==> src/rtl/id_pkg.sv <==
// Shared definitions for the identifier recognizer and its token monitor.
//   - Char-class bounds (ASCII) and the helper class functions.
//   - State encoding shared with the recognizer's integer states.
package id_pkg;

    localparam logic [7:0] CH_A_LO = 8'h61;  // 'a'
    localparam logic [7:0] CH_Z_LO = 8'h7A;  // 'z'
    localparam logic [7:0] CH_A_UP = 8'h41;  // 'A'
    localparam logic [7:0] CH_Z_UP = 8'h5A;  // 'Z'
    localparam logic [7:0] CH_0    = 8'h30;  // '0'
    localparam logic [7:0] CH_9    = 8'h39;  // '9'

    typedef enum logic [1:0] {
        ST_IDLE  = 2'd0,
        ST_ALPHA = 2'd1,
        ST_DIGIT = 2'd2
    } id_state_t;

    typedef enum logic [1:0] {
        CL_O = 2'd0,
        CL_L = 2'd1,
        CL_D = 2'd2
    } char_class_t;

    function automatic logic is_letter(input logic [7:0] c);
        return ((c >= CH_A_LO) && (c <= CH_Z_LO)) || ((c >= CH_A_UP) && (c <= CH_Z_UP));
    endfunction

    function automatic logic is_digit(input logic [7:0] c);
        return (c >= CH_0) && (c <= CH_9);
    endfunction

endpackage

==> src/rtl/id_char_class.sv <==
// Combinational character classifier: letter / digit / other.
// Ports:
//   char  in  8  ASCII character
//   cls   out    class of char (CL_L, CL_D or CL_O)
module id_char_class
    import id_pkg::*;
(
    input  logic [7:0]  char,
    output char_class_t cls
);

    always_comb begin
        cls = CL_O;
        if (is_letter(char))
            cls = CL_L;
        else if (is_digit(char))
            cls = CL_D;
    end

endmodule

==> src/rtl/id_token_monitor.sv <==
// Identifier token monitor. Runs a shadow copy of the identifier recognizer
// on the delayed char stream, reports completed tokens (letter first, ending
// in a digit, closed by a non-alphanumeric char) and flags any disagreement
// with the recognizer's registered match output.
// Ports:
//   clk       in   1      rising-edge clock
//   reset     in   1      asynchronous active-high reset
//   char      in   8      char stream, same cycle as fed to the recognizer
//   match     in   1      recognizer output for the previous cycle's char
//   id_done   out  1      one-cycle pulse per completed token
//   id_len    out  LEN_W  length of last token (saturating)
//   id_count  out  CNT_W  completed tokens since reset (wrapping)
//   max_len   out  LEN_W  longest token since reset
//   err       out  1      sticky recognizer/shadow disagreement
module id_token_monitor
    import id_pkg::*;
#(
    parameter int LEN_W = 8,
    parameter int CNT_W = 16
) (
    input  logic             clk,
    input  logic             reset,
    input  logic [7:0]       char,
    input  logic             match,
    output logic             id_done,
    output logic [LEN_W-1:0] id_len,
    output logic [CNT_W-1:0] id_count,
    output logic [LEN_W-1:0] max_len,
    output logic             err
);

    logic [7:0]       char_d;    // aligns char with the recognizer's registered match
    logic             primed;    // first cycle after reset carries no valid pair
    logic             synced;    // both FSMs known to agree on state
    id_state_t        state, state_nx;
    logic [LEN_W-1:0] run_len, run_nx, run_inc;
    logic             tok_end;
    logic             exp_match;
    char_class_t      cls;

    id_char_class u_class (
        .char (char_d),
        .cls  (cls)
    );

    assign run_inc = (&run_len) ? run_len : run_len + LEN_W'(1);

    always_comb begin
        state_nx = state;
        run_nx   = run_len;
        tok_end  = 1'b0;
        unique case (cls)
            CL_L: begin
                state_nx = ST_ALPHA;
                run_nx   = (state == ST_IDLE) ? LEN_W'(1) : run_inc;
            end
            CL_D: begin
                // A digit outside a run never starts one.
                if (state == ST_IDLE) begin
                    state_nx = ST_IDLE;
                    run_nx   = '0;
                end else begin
                    state_nx = ST_DIGIT;
                    run_nx   = run_inc;
                end
            end
            default: begin
                state_nx = ST_IDLE;
                run_nx   = '0;
                tok_end  = (state == ST_DIGIT);
            end
        endcase
    end

    assign exp_match = (state_nx == ST_DIGIT);

    always_ff @(posedge clk or posedge reset) begin
        if (reset) begin
            char_d   <= '0;
            primed   <= 1'b0;
            synced   <= 1'b0;
            state    <= ST_IDLE;
            run_len  <= '0;
            id_done  <= 1'b0;
            id_len   <= '0;
            id_count <= '0;
            max_len  <= '0;
            err      <= 1'b0;
        end else begin
            char_d  <= char;
            primed  <= 1'b1;
            id_done <= 1'b0;
            if (primed) begin
                state   <= state_nx;
                run_len <= run_nx;
                if (synced && (match != exp_match))
                    err <= 1'b1;
                // The recognizer has no reset; only after a delimiter are both
                // machines guaranteed to be idle together.
                if (cls == CL_O)
                    synced <= 1'b1;
                if (tok_end) begin
                    id_done  <= 1'b1;
                    id_len   <= run_len;
                    id_count <= id_count + CNT_W'(1);
                    if (run_len > max_len)
                        max_len <= run_len;
                end
            end
        end
    end

endmodule

==> config.mk <==
export PLATFORM = ihp-sg13g2
export DESIGN_NAME = id_token_monitor
export DESIGN_NICKNAME = d
export VERILOG_FILES = /design/src/rtl/id_pkg.sv /design/src/rtl/id_char_class.sv /design/src/rtl/id_token_monitor.sv
export SDC_FILE = /design/constraint.sdc
export NUM_CORES = 1
export LEC_CHECK = 0
export BUFFER_PORTS_ARGS = -buffer_cell sg13g2_buf_2
export CAP_MARGIN = 10
export CORE_MARGIN = 20
export CORE_UTILIZATION = 40
export DETAILED_ROUTE_END_ITERATION = 8
export PLACE_DENSITY = 0.67
export SYNTH_ARGS = -nofsm -noshare
export SYNTH_HDL_FRONTEND = slang
export SYNTH_SLANG_ARGS = --single-unit
==> constraint.sdc <==
create_clock -name clk -period 2.1 [get_ports clk]
set_input_delay 0.105 -clock clk [delete_from_list [all_inputs] [get_ports clk]]
set_output_delay 0.105 -clock clk [all_outputs]
set_load 0.02 [all_outputs]
==> reports/qor.txt, run 1 <==
SYNTH
------------------------------------------------------------------------------------
Net count after synthesis .............................................          232
Fraction of the yosys area taken by sequential cells ..................        59.1%
Area share of the largest cell type after synthesis ...................        59.1%
Total standard cell area after synthesis ..............................  0.00447 mm2
Flops & latches, synth ................................................           54
Mapped Cells ..........................................................          221
Largest cells by area after synthesis ................................. dfrbpq_1 59%, mux2_1 6.9%, xnor2_1 3.9%, xor2_1 3.9%, inv_1 2.2%
Primary flip-flop cell chosen by synthesis mapping ....................     dfrbpq_1
Total number of yosys warnings ........................................            1
Cell type contributing the most total cell area after synthesis .......     dfrbpq_1
Synthesized area per cell .............................................     20.2 um2
Number of different library cells in the post-synthesis netlist .......           33

WORST SETUP PATH
------------------------------------------------------------------------------------
Largest driver fanout on the critical path ............................            8
Startpoint kind of the worst setup timing path ........................    flip-flop
Cell with the largest stage delay on the worst path ...................      nand4_1
Kind of critical path .................................................      reg2reg
Cell type group with the largest total delay on the critical path ..... simple AND/OR/NAND/NOR gates
CP Launch Point ....................................................... char_d[3]$_DFF_PP0_
List of cells traversed by the critical path .......................... nor4_2 > a221oi_1 > nor3_2 > nand4_1 > mux2_1
Sort of element at the end of the critical path .......................    flip-flop
Count of buffering cells on the critical path with inverters included .            0
Max incr delay on CP ..................................................      0.56 ns
Beginning of the worst register-to-register path ...................... char_d[3]$_DFF_PP0_
WP data arrival .......................................................      1.86 ns
Data required time of the worst path ..................................      2.22 ns

CELLS AND AREA
------------------------------------------------------------------------------------
Net total in the final layout .........................................          300
Number of antenna diodes ..............................................            0
Final core occ ........................................................        48.0%
Area growth from synthesis to final layout ............................        15.1%
Fraction of layout instances using a drive strength above 1 ...........        20.1%

POWER
------------------------------------------------------------------------------------
Leakage power figure ..................................................       372 nW
Total Power Consumption ...............................................      1.84 mW
Peak supply drop ......................................................      4.31 mV
Cell internal pwr .....................................................      1.59 mW
Pwr/cell area .........................................................   358 mW/mm2
Clock network power share .............................................        20.0%
Relative contribution of sequential cells to total power ..............        76.3%
Sw Pwr ................................................................     0.255 mW
Switching part of the total ...........................................        13.8%
Share of power burned in combinational logic ..........................         3.7%

DETAILED ROUTING
------------------------------------------------------------------------------------
Total detailed-routing wirelength .....................................      7000 um
Vias post-DR ..........................................................        1,643
Drt pass-1 iters ......................................................            4
Average detailed-routed wire length per instance ......................      24.2 um
DRC Markers ...........................................................            0
DRC violation total after the first TritonRoute iteration .............           65
Antenna viol nets, final ..............................................            0
Vias per cell .........................................................         5.69

STA
------------------------------------------------------------------------------------
Achievable Freq .......................................................    0.573 GHz
Slew Viols, Final .....................................................            0
Max-slew headroom .....................................................        76.6%
Transition time at the pin with the least slew margin .................     0.586 ns
Number of max-fanout violations in the final report ...................            0
Endpoints failing setup ...............................................            0
Final clock skew ......................................................   0.00581 ns
Ratio of final minimum period to clock period .........................        83.0%
Min setup slack post-route ............................................     0.356 ns
Setup repair after global routing missed its margin ...................           no
Final worst hold slack ................................................     0.129 ns
Final setup TNS .......................................................         0 ns
Count of endpoints failing hold in the final timing report ............            0
Post-layout minimum cycle time ........................................      1.74 ns

DIE
------------------------------------------------------------------------------------
Area enclosed by the die boundary .....................................   0.0212 mm2
Placement row count ...................................................           27
Number of top-level pins ..............................................           45
Die width .............................................................       146 um
Starting Density ......................................................        41.7%
Y dimension of the die ................................................       146 um
Number of tap cells inserted ..........................................            0
Area of the placeable core ............................................   0.0107 mm2

PLACEMENT
------------------------------------------------------------------------------------
Number of buffers added on ports ......................................           44
Pre-CTS worst setup slack .............................................     0.313 ns
Detailed placement HPWL ...............................................      5290 um
Placer congestion estimate ............................................        0.506

GLOBAL ROUTING
------------------------------------------------------------------------------------
Remaining Overflow, GRT ...............................................            0
First-pass GRT wire length ............................................    11,100 um
Number of global-route vias before repair .............................        1,794
Largest net degree at the start of global routing .....................            9
Aggregate global-route resource usage .................................        4.66%
Number of antenna violations at the first check in global routing .....            0

JOB
------------------------------------------------------------------------------------
Max-cap violations ....................................................            0

CTS
------------------------------------------------------------------------------------
CTS clk-pin slew, worst paths .........................................      0.05 ns
Clock insertion delay at the later pin of the skew report .............      0.23 ns
Clock buffer depth ....................................................            2
Number of buffers added by the clock tree synthesis step ..............            9
PostCTS Resize Cnt ....................................................            0
H-Tree Level Count ....................................................            3
Root cell of the clock tree ...........................................        buf_4
Clock sinks ...........................................................           54
Clock tree from TritonCTS .............................................        built

MIN PATH
------------------------------------------------------------------------------------
Launch point of the worst hold path ...................................        match
Worst min-delay path class ............................................       in2reg

STATUS
------------------------------------------------------------------------------------
Result of the run .....................................................    completed

[cell usage after synthesis (5+ instances only)]
master,n
nand3_1,7
inv_1,18
dfrbpq_1,54
nand2_1,12
a21oi_1,10
xnor2_1,12
nand2b_1,9
mux2_1,17
o21ai_1,9
nor3_1,5
nor2_1,9
xor2_1,12
[layout by cell type, fill, tap and decap left out]
master	n
or2_1	1
or4_1	1
o21ai_1	9
nand3_1	7
nand2b_1	9
nor3_1	5
xor2_1	12
buf_1	14
inv_1	20
xnor2_1	12
nor3_2	1
and2_1	4
and3_1	1
nor4_2	2
a21oi_1	10
dlygate4sd3_1	8
nor2b_1	4
dfrbpq_1	54
buf_2	45
and4_1	2
nor2_1	9
nand3b_1	2
a21o_1	4
a22oi_1	3
nor2_2	1
nand2_1	12
mux2_1	17
or3_1	2
nand4_1	3
tiehi	1
nor4_1	2
buf_4	9
a221oi_1	3
[flip-flops by register name, summed over array words and instances (netlist names)]
| register | count |
|---|---|
| id_count | 16 |
| id_done | 1 |
| state | 2 |
| max_len | 8 |
| primed | 1 |
| char_d | 8 |
| err | 1 |
| synced | 1 |
| run_len | 8 |
| id_len | 8 |
[worst paths after layout]
path                                                 end  slack (ns)  depth (start not counted)
min in group asynchronous            char_d[7]$_DFF_PP0_        0.16                          2
worst max register to register    max_len[2]$_DFFE_PP0P_        0.36                          5
worst max-delay path              max_len[2]$_DFFE_PP0P_        0.36                          5
max in group asynchronous         run_len[0]$_DFFE_PP0P_        1.28                          5
worst min-delay path                     err$_DFFE_PP0P_        0.13                          4
worst min register to register  id_count[15]$_DFFE_PP0P_        0.28                          1
[worst reg2reg max path: stages (launching register included)]
cell and delay [ns]:
dfrbpq_1 0.20, nor4_2 0.15, a221oi_1 0.21, nor3_2 0.27
nand4_1 0.56, mux2_1 0.24
[per-layer routing]
| metal | global-route usage [%] | vias up | wire [um] |
|---|---|---|---|
| Metal1 | - | 926 | - |
| Metal2 | 11.8 | 704 | 3940 |
| Metal3 | 7.36 | 13 | 2990 |
| Metal4 | 0 | 0 | 62 |
| Metal5 | 0 | - | 0 |
[per-stage QoR]
stage | cell area (um2) | instances
finish | 5150 | 289
detailed placement | 4870 | 270
floorplan | 4470 | 221
global route | 5150 | 289
global placement | 4870 | 270
CTS | 5150 | 289
[final cells by class]
class / count / area (um2)
clock buffers: 9 / 131
clock inverters: 2 / 10.9
fillers: 634 / 5580
inverters: 18 / 98.0
multi-input cells: 138 / 1610
flip-flops and latches: 54 / 2650
tie cells: 1 / 7.26
repair buffers: 67 / 640
[cells by family after synthesis]
logic type	Yosys count	share of synthesized area, %
buffers and inverters	28	4.62
xor gates and xnor gates	24	7.79
muxes	17	6.90
and+or+nand+nor	68	14.7
AOI/OAI and AO/OA	29	6.69
DFF	54	59.1
other	1	0.162
[power groups by stage]
stage	Combinational, mW	Sequential [mW]	Clock (mW)
after floorplan	0.0391	1.43	0
after global placement	0.0585	1.43	0
after detailed placement	0.0595	1.43	0
after CTS	0.0691	1.41	0.384
after global routing	0.0743	1.41	0.422
final	0.0678	1.41	0.369
[what timing repair did]
| item | CTS | global route |
|---|---|---|
| endpoints found under the hold margin | 8 | 0 |
| setup buffers | 0 | 0 |
| hold buffers | 8 | 0 |
Note: power is estimated with default switching activity, not from simulation.
==> run 2, diff against run 1 <==
Clock period 2.1 ns to 1.7 ns, I/O delays scaled along.
==> run 2 against run 1 <==
Power grew 23%. Sequential power grew 23%. Critical endpoint is now id_count[15]$_DFFE_PP0P_. Flip-flop and latch count is the same. Largest cell class unchanged.
==> reports/qor.txt, run 2 (synthesis results as in run 1) <==
STATUS
------------------------------------------------------------------------------------
Result of the run .....................................................    completed   unchanged

POWER
------------------------------------------------------------------------------------
Switching part of the total ...........................................        13.2%   was 13.8%
Pwr/cell area .........................................................   437 mW/mm2   was 358 mW/mm2
Cell internal pwr .....................................................      1.96 mW   was 1.59 mW
Share of power burned in combinational logic ..........................         3.8%   was 3.7%
Relative contribution of sequential cells to total power ..............        76.8%   was 76.3%
Leakage power figure ..................................................       372 nW   about the same
Peak supply drop ......................................................      3.19 mV   was 4.31 mV
Clock network power share .............................................        19.4%   was 20.0%
Sw Pwr ................................................................     0.299 mW   was 0.255 mW

DIE
------------------------------------------------------------------------------------
Number of top-level pins ..............................................           45   unchanged
Number of tap cells inserted ..........................................            0   unchanged
Starting Density ......................................................        41.7%   unchanged
Y dimension of the die ................................................       146 um   unchanged
Placement row count ...................................................           27   unchanged
Area of the placeable core ............................................   0.0107 mm2   unchanged
Area enclosed by the die boundary .....................................   0.0212 mm2   unchanged
Die width .............................................................       146 um   unchanged

STA
------------------------------------------------------------------------------------
Number of max-fanout violations in the final report ...................            0   unchanged
Achievable Freq .......................................................    0.685 GHz   was 0.573 GHz
Post-layout minimum cycle time ........................................      1.46 ns   was 1.74 ns
Slew Viols, Final .....................................................            0   unchanged
Final clock skew ......................................................   0.00465 ns   was 0.00581 ns
Count of endpoints failing hold in the final timing report ............            0   unchanged
Setup repair after global routing missed its margin ...................           no   unchanged
Endpoints failing setup ...............................................            0   unchanged
Transition time at the pin with the least slew margin .................     0.230 ns   was 0.586 ns
Max-slew headroom .....................................................        90.8%   was 76.6%
Ratio of final minimum period to clock period .........................        85.8%   was 83.0%
Final setup TNS .......................................................         0 ns   unchanged

GLOBAL ROUTING
------------------------------------------------------------------------------------
Number of global-route vias before repair .............................        1,728   was 1,794
First-pass GRT wire length ............................................    11,100 um   about the same
Aggregate global-route resource usage .................................        4.68%   was 4.66%
Largest net degree at the start of global routing .....................            9   unchanged
Number of antenna violations at the first check in global routing .....            0   unchanged
Remaining Overflow, GRT ...............................................            0   unchanged

CELLS AND AREA
------------------------------------------------------------------------------------
Fraction of layout instances using a drive strength above 1 ...........        20.1%   about the same
Net total in the final layout .........................................          304   was 300
Commonest cells after routing, fill and taps aside .................... 54 x dfrbpq_1, 45 x buf_2, 20 x inv_1, 17 x mux2_1, 17 x buf_1   was 54 x dfrbpq_1, 45 x buf_2, 20 x inv_1, 17 x mux2_1, 14 x buf_1
Most common cell after layout, fill and taps aside ....................     dfrbpq_1   unchanged
Area growth from synthesis to final layout ............................        15.9%   was 15.1%
Number of flip-flops in the largest register ..........................           16   unchanged
Number of antenna diodes ..............................................            0   unchanged
Top register by number of flip-flops ..................................     id_count   unchanged
Final core occ ........................................................        48.3%   was 48.0%

WORST SETUP PATH
------------------------------------------------------------------------------------
Sort of element at the end of the critical path .......................    flip-flop   unchanged
Max incr delay on CP ..................................................      0.34 ns   was 0.56 ns
Startpoint kind of the worst setup timing path ........................    flip-flop   unchanged
Cell type group with the largest total delay on the critical path ..... simple AND/OR/NAND/NOR gates   unchanged
Count of buffering cells on the critical path with inverters included .            1   was 0
Kind of critical path .................................................      reg2reg   unchanged
WP data arrival .......................................................      1.58 ns   was 1.86 ns
Data required time of the worst path ..................................      1.82 ns   was 2.22 ns
List of cells traversed by the critical path .......................... nor4_2 > a221oi_1 > buf_1 > or4_1 > nor4_2 > nand2_1 > xnor2_1   was nor4_2 > a221oi_1 > nor3_2 > nand4_1 > mux2_1
Cell with the largest stage delay on the worst path ...................        or4_1   was nand4_1
Largest driver fanout on the critical path ............................            8   unchanged
Cell occurring most often along the worst timing path .................       nor4_2

CTS
------------------------------------------------------------------------------------
Clock buffer depth ....................................................            2   unchanged
Clock sinks ...........................................................           54   unchanged
H-Tree Level Count ....................................................            3   unchanged
Clock insertion delay at the later pin of the skew report .............      0.23 ns   about the same
CTS clk-pin slew, worst paths .........................................      0.05 ns   about the same
Root cell of the clock tree ...........................................        buf_4   unchanged
Clock tree from TritonCTS .............................................        built   unchanged
Number of buffers added by the clock tree synthesis step ..............            9   unchanged

PLACEMENT
------------------------------------------------------------------------------------
Placer congestion estimate ............................................        0.507   was 0.506
Number of buffers added on ports ......................................           44   unchanged
Detailed placement HPWL ...............................................      5420 um   was 5290 um

DETAILED ROUTING
------------------------------------------------------------------------------------
DRC Markers ...........................................................            0   unchanged
DRC violation total after the first TritonRoute iteration .............           88   was 65
Antenna viol nets, final ..............................................            0   unchanged
Vias per cell .........................................................         5.82   was 5.69
Drt pass-1 iters ......................................................            4   unchanged
Average detailed-routed wire length per instance ......................      23.9 um   was 24.2 um
Total detailed-routing wirelength .....................................      6990 um   was 7000 um
Vias post-DR ..........................................................        1,704   was 1,643

MIN PATH
------------------------------------------------------------------------------------
Worst min-delay path class ............................................       in2reg   unchanged

JOB
------------------------------------------------------------------------------------
Max-cap violations ....................................................            0   unchanged

run 2: changes by cell type in the layout (fill, tap and decap cells not counted), sizes merged:
cell,previous run,this run
buf,68,72
run 2: routing by layer:
metal	wire length (um)	global-route usage, %	vias up
Metal5	0	0	-
Metal1	-	-	936
Metal4	84	0	0
Metal3	3120	7.45	19
Metal2	3780	11.8	749
run 2: timing repair:
item,4_1_cts,5_1_grt
hold buffers,8,0
setup buffers,0,1
hold endpoints to repair,8,0
resized for setup,0,0
setup endpoints to repair,0,4
run 2: layout make-up:
| class | instances | area (um2) |
|---|---|---|
| flip-flops and latches | 54 | 2650 |
| fillers | 625 | 5550 |
| clock inverters | 2 | 10.9 |
| repair buffers | 71 | 677 |
| clock buffers | 9 | 131 |
| tie cells | 1 | 7.26 |
| multi-input cells | 138 | 1610 |
| inverters | 18 | 98.0 |
run 2: worst paths after layout:
check                                    startpoint                       end  slack [ns]  cells past startpoint
max                             char_d[3]$_DFF_PP0_  id_count[15]$_DFFE_PP0P_        0.24                      7
min                                           match           err$_DFFE_PP0P_        0.13                      4
max reg2reg                     char_d[3]$_DFF_PP0_  id_count[15]$_DFFE_PP0P_        0.24                      7
min reg2reg                id_count[15]$_DFFE_PP0P_  id_count[15]$_DFFE_PP0P_        0.28                      1
max in group asynchronous                     reset  id_count[14]$_DFFE_PP0P_        1.03                      4
min in group asynchronous                     reset   id_count[8]$_DFFE_PP0P_        0.20                      2
run 2: metrics by stage:
step | hold slack (ns) | cell area, um2 | total power, mW | setup slack (ns) | cells
final | 0.128 | 5180 | 2.26 | 0.241 | 293
after global routing | 0.133 | 5180 | 2.34 | 0.0851 | 293
after CTS | 0.109 | 5170 | 2.28 | 0.113 | 292
after detailed placement | 0.176 | 4900 | 1.84 | 0.142 | 273
after global placement | 0.176 | 4900 | 1.83 | 0.170 | 273
after floorplan | 0.117 | 4470 | 1.81 | 0.461 | 221
run 2: worst min-delay path, cell delays in order:
cell	delay, ns
buf_2	0.06
xnor2_1	0.06
nand3_1	0.05
nand2b_1	0.06
run 2: power groups by stage:
stage	Combinational [mW]	Clock, mW	Sequential (mW)
finish	0.0859	0.439	1.74
global route	0.0946	0.505	1.74
CTS	0.0866	0.459	1.74
detailed placement	0.0753	0	1.76
global placement	0.0741	0	1.76
floorplan	0.0483	0	1.76
==> run 3, diff against run 2 <==
Settings changed: CORE_ASPECT_RATIO set to 2.
==> run 3 against run 2 <==
Wire length rose by 7.7%. Global-route usage rose by 0.35 points. Flip-flop and latch count did not move. Critical path depth fell by 2. Critical endpoint is now max_len[6]$_DFFE_PP0P_. Maximum frequency fell by 3.9%.
==> reports/qor.txt, run 3 (synthesis results as in run 1) <==
DETAILED ROUTING
--------------------------------------------------------------------------------
Average detailed-routed wire length per instance ..................      25.7 um   was 23.9 um
Vias post-DR ......................................................        1,672   was 1,704
Total detailed-routing wirelength .................................      7530 um   was 6990 um
DRC violation total after the first TritonRoute iteration .........           83   was 88
DRC Markers .......................................................            0   unchanged
Vias per cell .....................................................         5.71   was 5.82
Antenna viol nets, final ..........................................            0   unchanged
Drt pass-1 iters ..................................................            4   unchanged

CELLS AND AREA
--------------------------------------------------------------------------------
Most common cell after layout, fill and taps aside ................     dfrbpq_1   unchanged
Fraction of layout instances using a drive strength above 1 .......        19.5%   was 20.1%
Area growth from synthesis to final layout ........................        17.5%   was 15.9%
Top register by number of flip-flops ..............................     id_count   unchanged
Area used by multi-input combinational logic ......................  0.00161 mm2   unchanged
Number of antenna diodes ..........................................            0   unchanged
Net total in the final layout .....................................          304   unchanged
Number of flip-flops in the largest register ......................           16   unchanged
Sequential cell area ..............................................  0.00265 mm2   unchanged
Fill cell count ...................................................          619   was 625
Commonest cells after routing, fill and taps aside ................ 54 x dfrbpq_1, 44 x buf_2, 20 x inv_1, 19 x buf_1, 17 x mux2_1   was 54 x dfrbpq_1, 45 x buf_2, 20 x inv_1, 17 x mux2_1, 17 x buf_1
Cell area after layout ............................................  0.00525 mm2   was 0.00518 mm2

CTS
--------------------------------------------------------------------------------
Root cell of the clock tree .......................................        buf_8   was buf_4
Clock insertion delay at the later pin of the skew report .........      0.18 ns   was 0.23 ns
H-Tree Level Count ................................................            3   unchanged
Clock tree from TritonCTS .........................................        built   unchanged
Clock buffer depth ................................................            2   unchanged
Number of buffers added by the clock tree synthesis step ..........            9   unchanged
Clock sinks .......................................................           54   unchanged
CTS clk-pin slew, worst paths .....................................      0.03 ns   was 0.05 ns

WORST SETUP PATH
--------------------------------------------------------------------------------
Sort of element at the end of the critical path ...................    flip-flop   unchanged
CP Launch Point ................................................... char_d[3]$_DFF_PP0_   unchanged
Reg2reg path depth ................................................            5   was 7
End of the worst register-to-register path ........................ max_len[6]$_DFFE_PP0P_   was id_count[15]$_DFFE_PP0P_
Startpoint kind of the worst setup timing path ....................    flip-flop   unchanged
Kind of critical path .............................................      reg2reg   unchanged
Capture point of the worst path ................................... max_len[6]$_DFFE_PP0P_   was id_count[15]$_DFFE_PP0P_
Largest driver fanout on the critical path ........................            8   unchanged
WP data arrival ...................................................      1.58 ns   about the same
Reg-to-reg setup timing slack .....................................      0.18 ns   was 0.24 ns
Data required time of the worst path ..............................      1.76 ns   was 1.82 ns
Beginning of the worst register-to-register path .................. char_d[3]$_DFF_PP0_   unchanged

DIE
--------------------------------------------------------------------------------
Area enclosed by the die boundary .................................   0.0218 mm2   was 0.0212 mm2
Placement row count ...............................................           38   was 27
Y dimension of the die ............................................       190 um   was 146 um
Number of tap cells inserted ......................................            0   unchanged
Starting Density ..................................................        41.9%   was 41.7%
Number of top-level pins ..........................................           45   unchanged
Area of the placeable core ........................................   0.0107 mm2   about the same
Die width .........................................................       115 um   was 146 um

STA
--------------------------------------------------------------------------------
Transition time at the pin with the least slew margin .............     0.612 ns   was 0.230 ns
Max-slew headroom .................................................        75.6%   was 90.8%
Endpoints failing setup ...........................................            0   unchanged
Number of max-fanout violations in the final report ...............            0   unchanged
Achievable Freq ...................................................    0.659 GHz   was 0.685 GHz
Final worst hold slack ............................................     0.157 ns   was 0.128 ns
Final clock skew ..................................................   0.00252 ns   was 0.00465 ns
Slew Viols, Final .................................................            0   unchanged
Ratio of final minimum period to clock period .....................        89.3%   was 85.8%
Final setup TNS ...................................................         0 ns   unchanged
Count of endpoints failing hold in the final timing report ........            0   unchanged
Post-layout minimum cycle time ....................................      1.52 ns   was 1.46 ns
Setup repair after global routing missed its margin ...............           no   unchanged

STATUS
--------------------------------------------------------------------------------
Result of the run .................................................    completed   unchanged

PLACEMENT
--------------------------------------------------------------------------------
Post-place instance area ..........................................  0.00490 mm2   about the same
Detailed placement HPWL ...........................................      5950 um   was 5420 um
Number of buffers added on ports ..................................           44   unchanged
Placer congestion estimate ........................................        0.483   was 0.507

GLOBAL ROUTING
--------------------------------------------------------------------------------
First-pass GRT wire length ........................................    11,400 um   was 11,100 um
Aggregate global-route resource usage .............................        5.02%   was 4.68%
Number of antenna violations at the first check in global routing .            0   unchanged
Number of global-route vias before repair .........................        1,650   was 1,728
Largest net degree at the start of global routing .................            9   unchanged
Remaining Overflow, GRT ...........................................            0   unchanged

POWER
--------------------------------------------------------------------------------
Pwr/cell area .....................................................   479 mW/mm2   was 437 mW/mm2
Peak supply drop ..................................................      11.8 mV   was 3.19 mV
Leakage power figure ..............................................       367 nW   was 372 nW

MIN PATH
--------------------------------------------------------------------------------
Worst min-delay path class ........................................       in2reg   unchanged

JOB
--------------------------------------------------------------------------------
Max-cap violations ................................................            0   unchanged

run 3: changes by cell type in the layout (fill, tap and decap cells not counted):
cell	before	now
buf_2	45	44
buf_4	10	0
buf_1	17	19
buf_8	0	9
run 3: cell type report:
cell class	instances	area share [%]
Tie cell	1	0.138
Timing Repair Buffer	71	12.7
Clock inverter	2	0.207
Clock buffer	9	4.04
Inverter	18	1.86
Multi-Input combinational cell	138	30.7
Sequential cell	54	50.3
run 3: power by group:
part	switching [mW]	internal, mW	total [mW]
sequential	0.0138	1.73	1.74
clock	0.289	0.393	0.682
combinational	0.0467	0.0411	0.0879
run 3: how the worst min path moves through the flow:
stage | startpoint | endpoint | slack, ns | cells past startpoint
floorplan | char[0] | char_d[0]$_DFF_PP0_ | 0.12 | 0
global placement | char[3] | char_d[3]$_DFF_PP0_ | 0.18 | 1
detailed placement | char[4] | char_d[4]$_DFF_PP0_ | 0.18 | 1
CTS | match | err$_DFFE_PP0P_ | 0.15 | 4
global route | match | err$_DFFE_PP0P_ | 0.16 | 4
finish | match | err$_DFFE_PP0P_ | 0.16 | 4
run 3: per-stage QoR:
stage          instances  utilization, %  worst slack (ns)  total power, mW
2_1_floorplan        221               -             0.461             1.81
3_3_place_gp         274            45.9             0.246             1.84
3_5_place_dp         274            45.9             0.199             1.84
4_1_cts              293            49.2             0.191             2.53
5_1_grt              293            49.2            0.0815             2.58
6_report             293            49.2             0.182             2.51
run 3: critical path, stage by stage, from the launching register on:
cell and delay [ns]:
dfrbpq_1 0.19, nor4_2 0.14, a221oi_1 0.14, nor3_2 0.15
nand4_1 0.53, mux2_1 0.25
run 3: what timing repair did:
item	in CTS	in global routing
setup buffers	0	0
endpoints found under the setup margin	0	0
hold buffers	8	0
resized for setup	0	0
hold endpoints to repair	8	0
run 3: layer usage:
| metal | routed length (um) | global-route usage (%) | vias to the layer above |
|---|---|---|---|
| Metal4 | 82 | 0 | 0 |
| Metal1 | - | - | 934 |
| Metal2 | 4810 | 14.8 | 712 |
| Metal3 | 2640 | 6.14 | 26 |
| Metal5 | 0 | 0 | - |
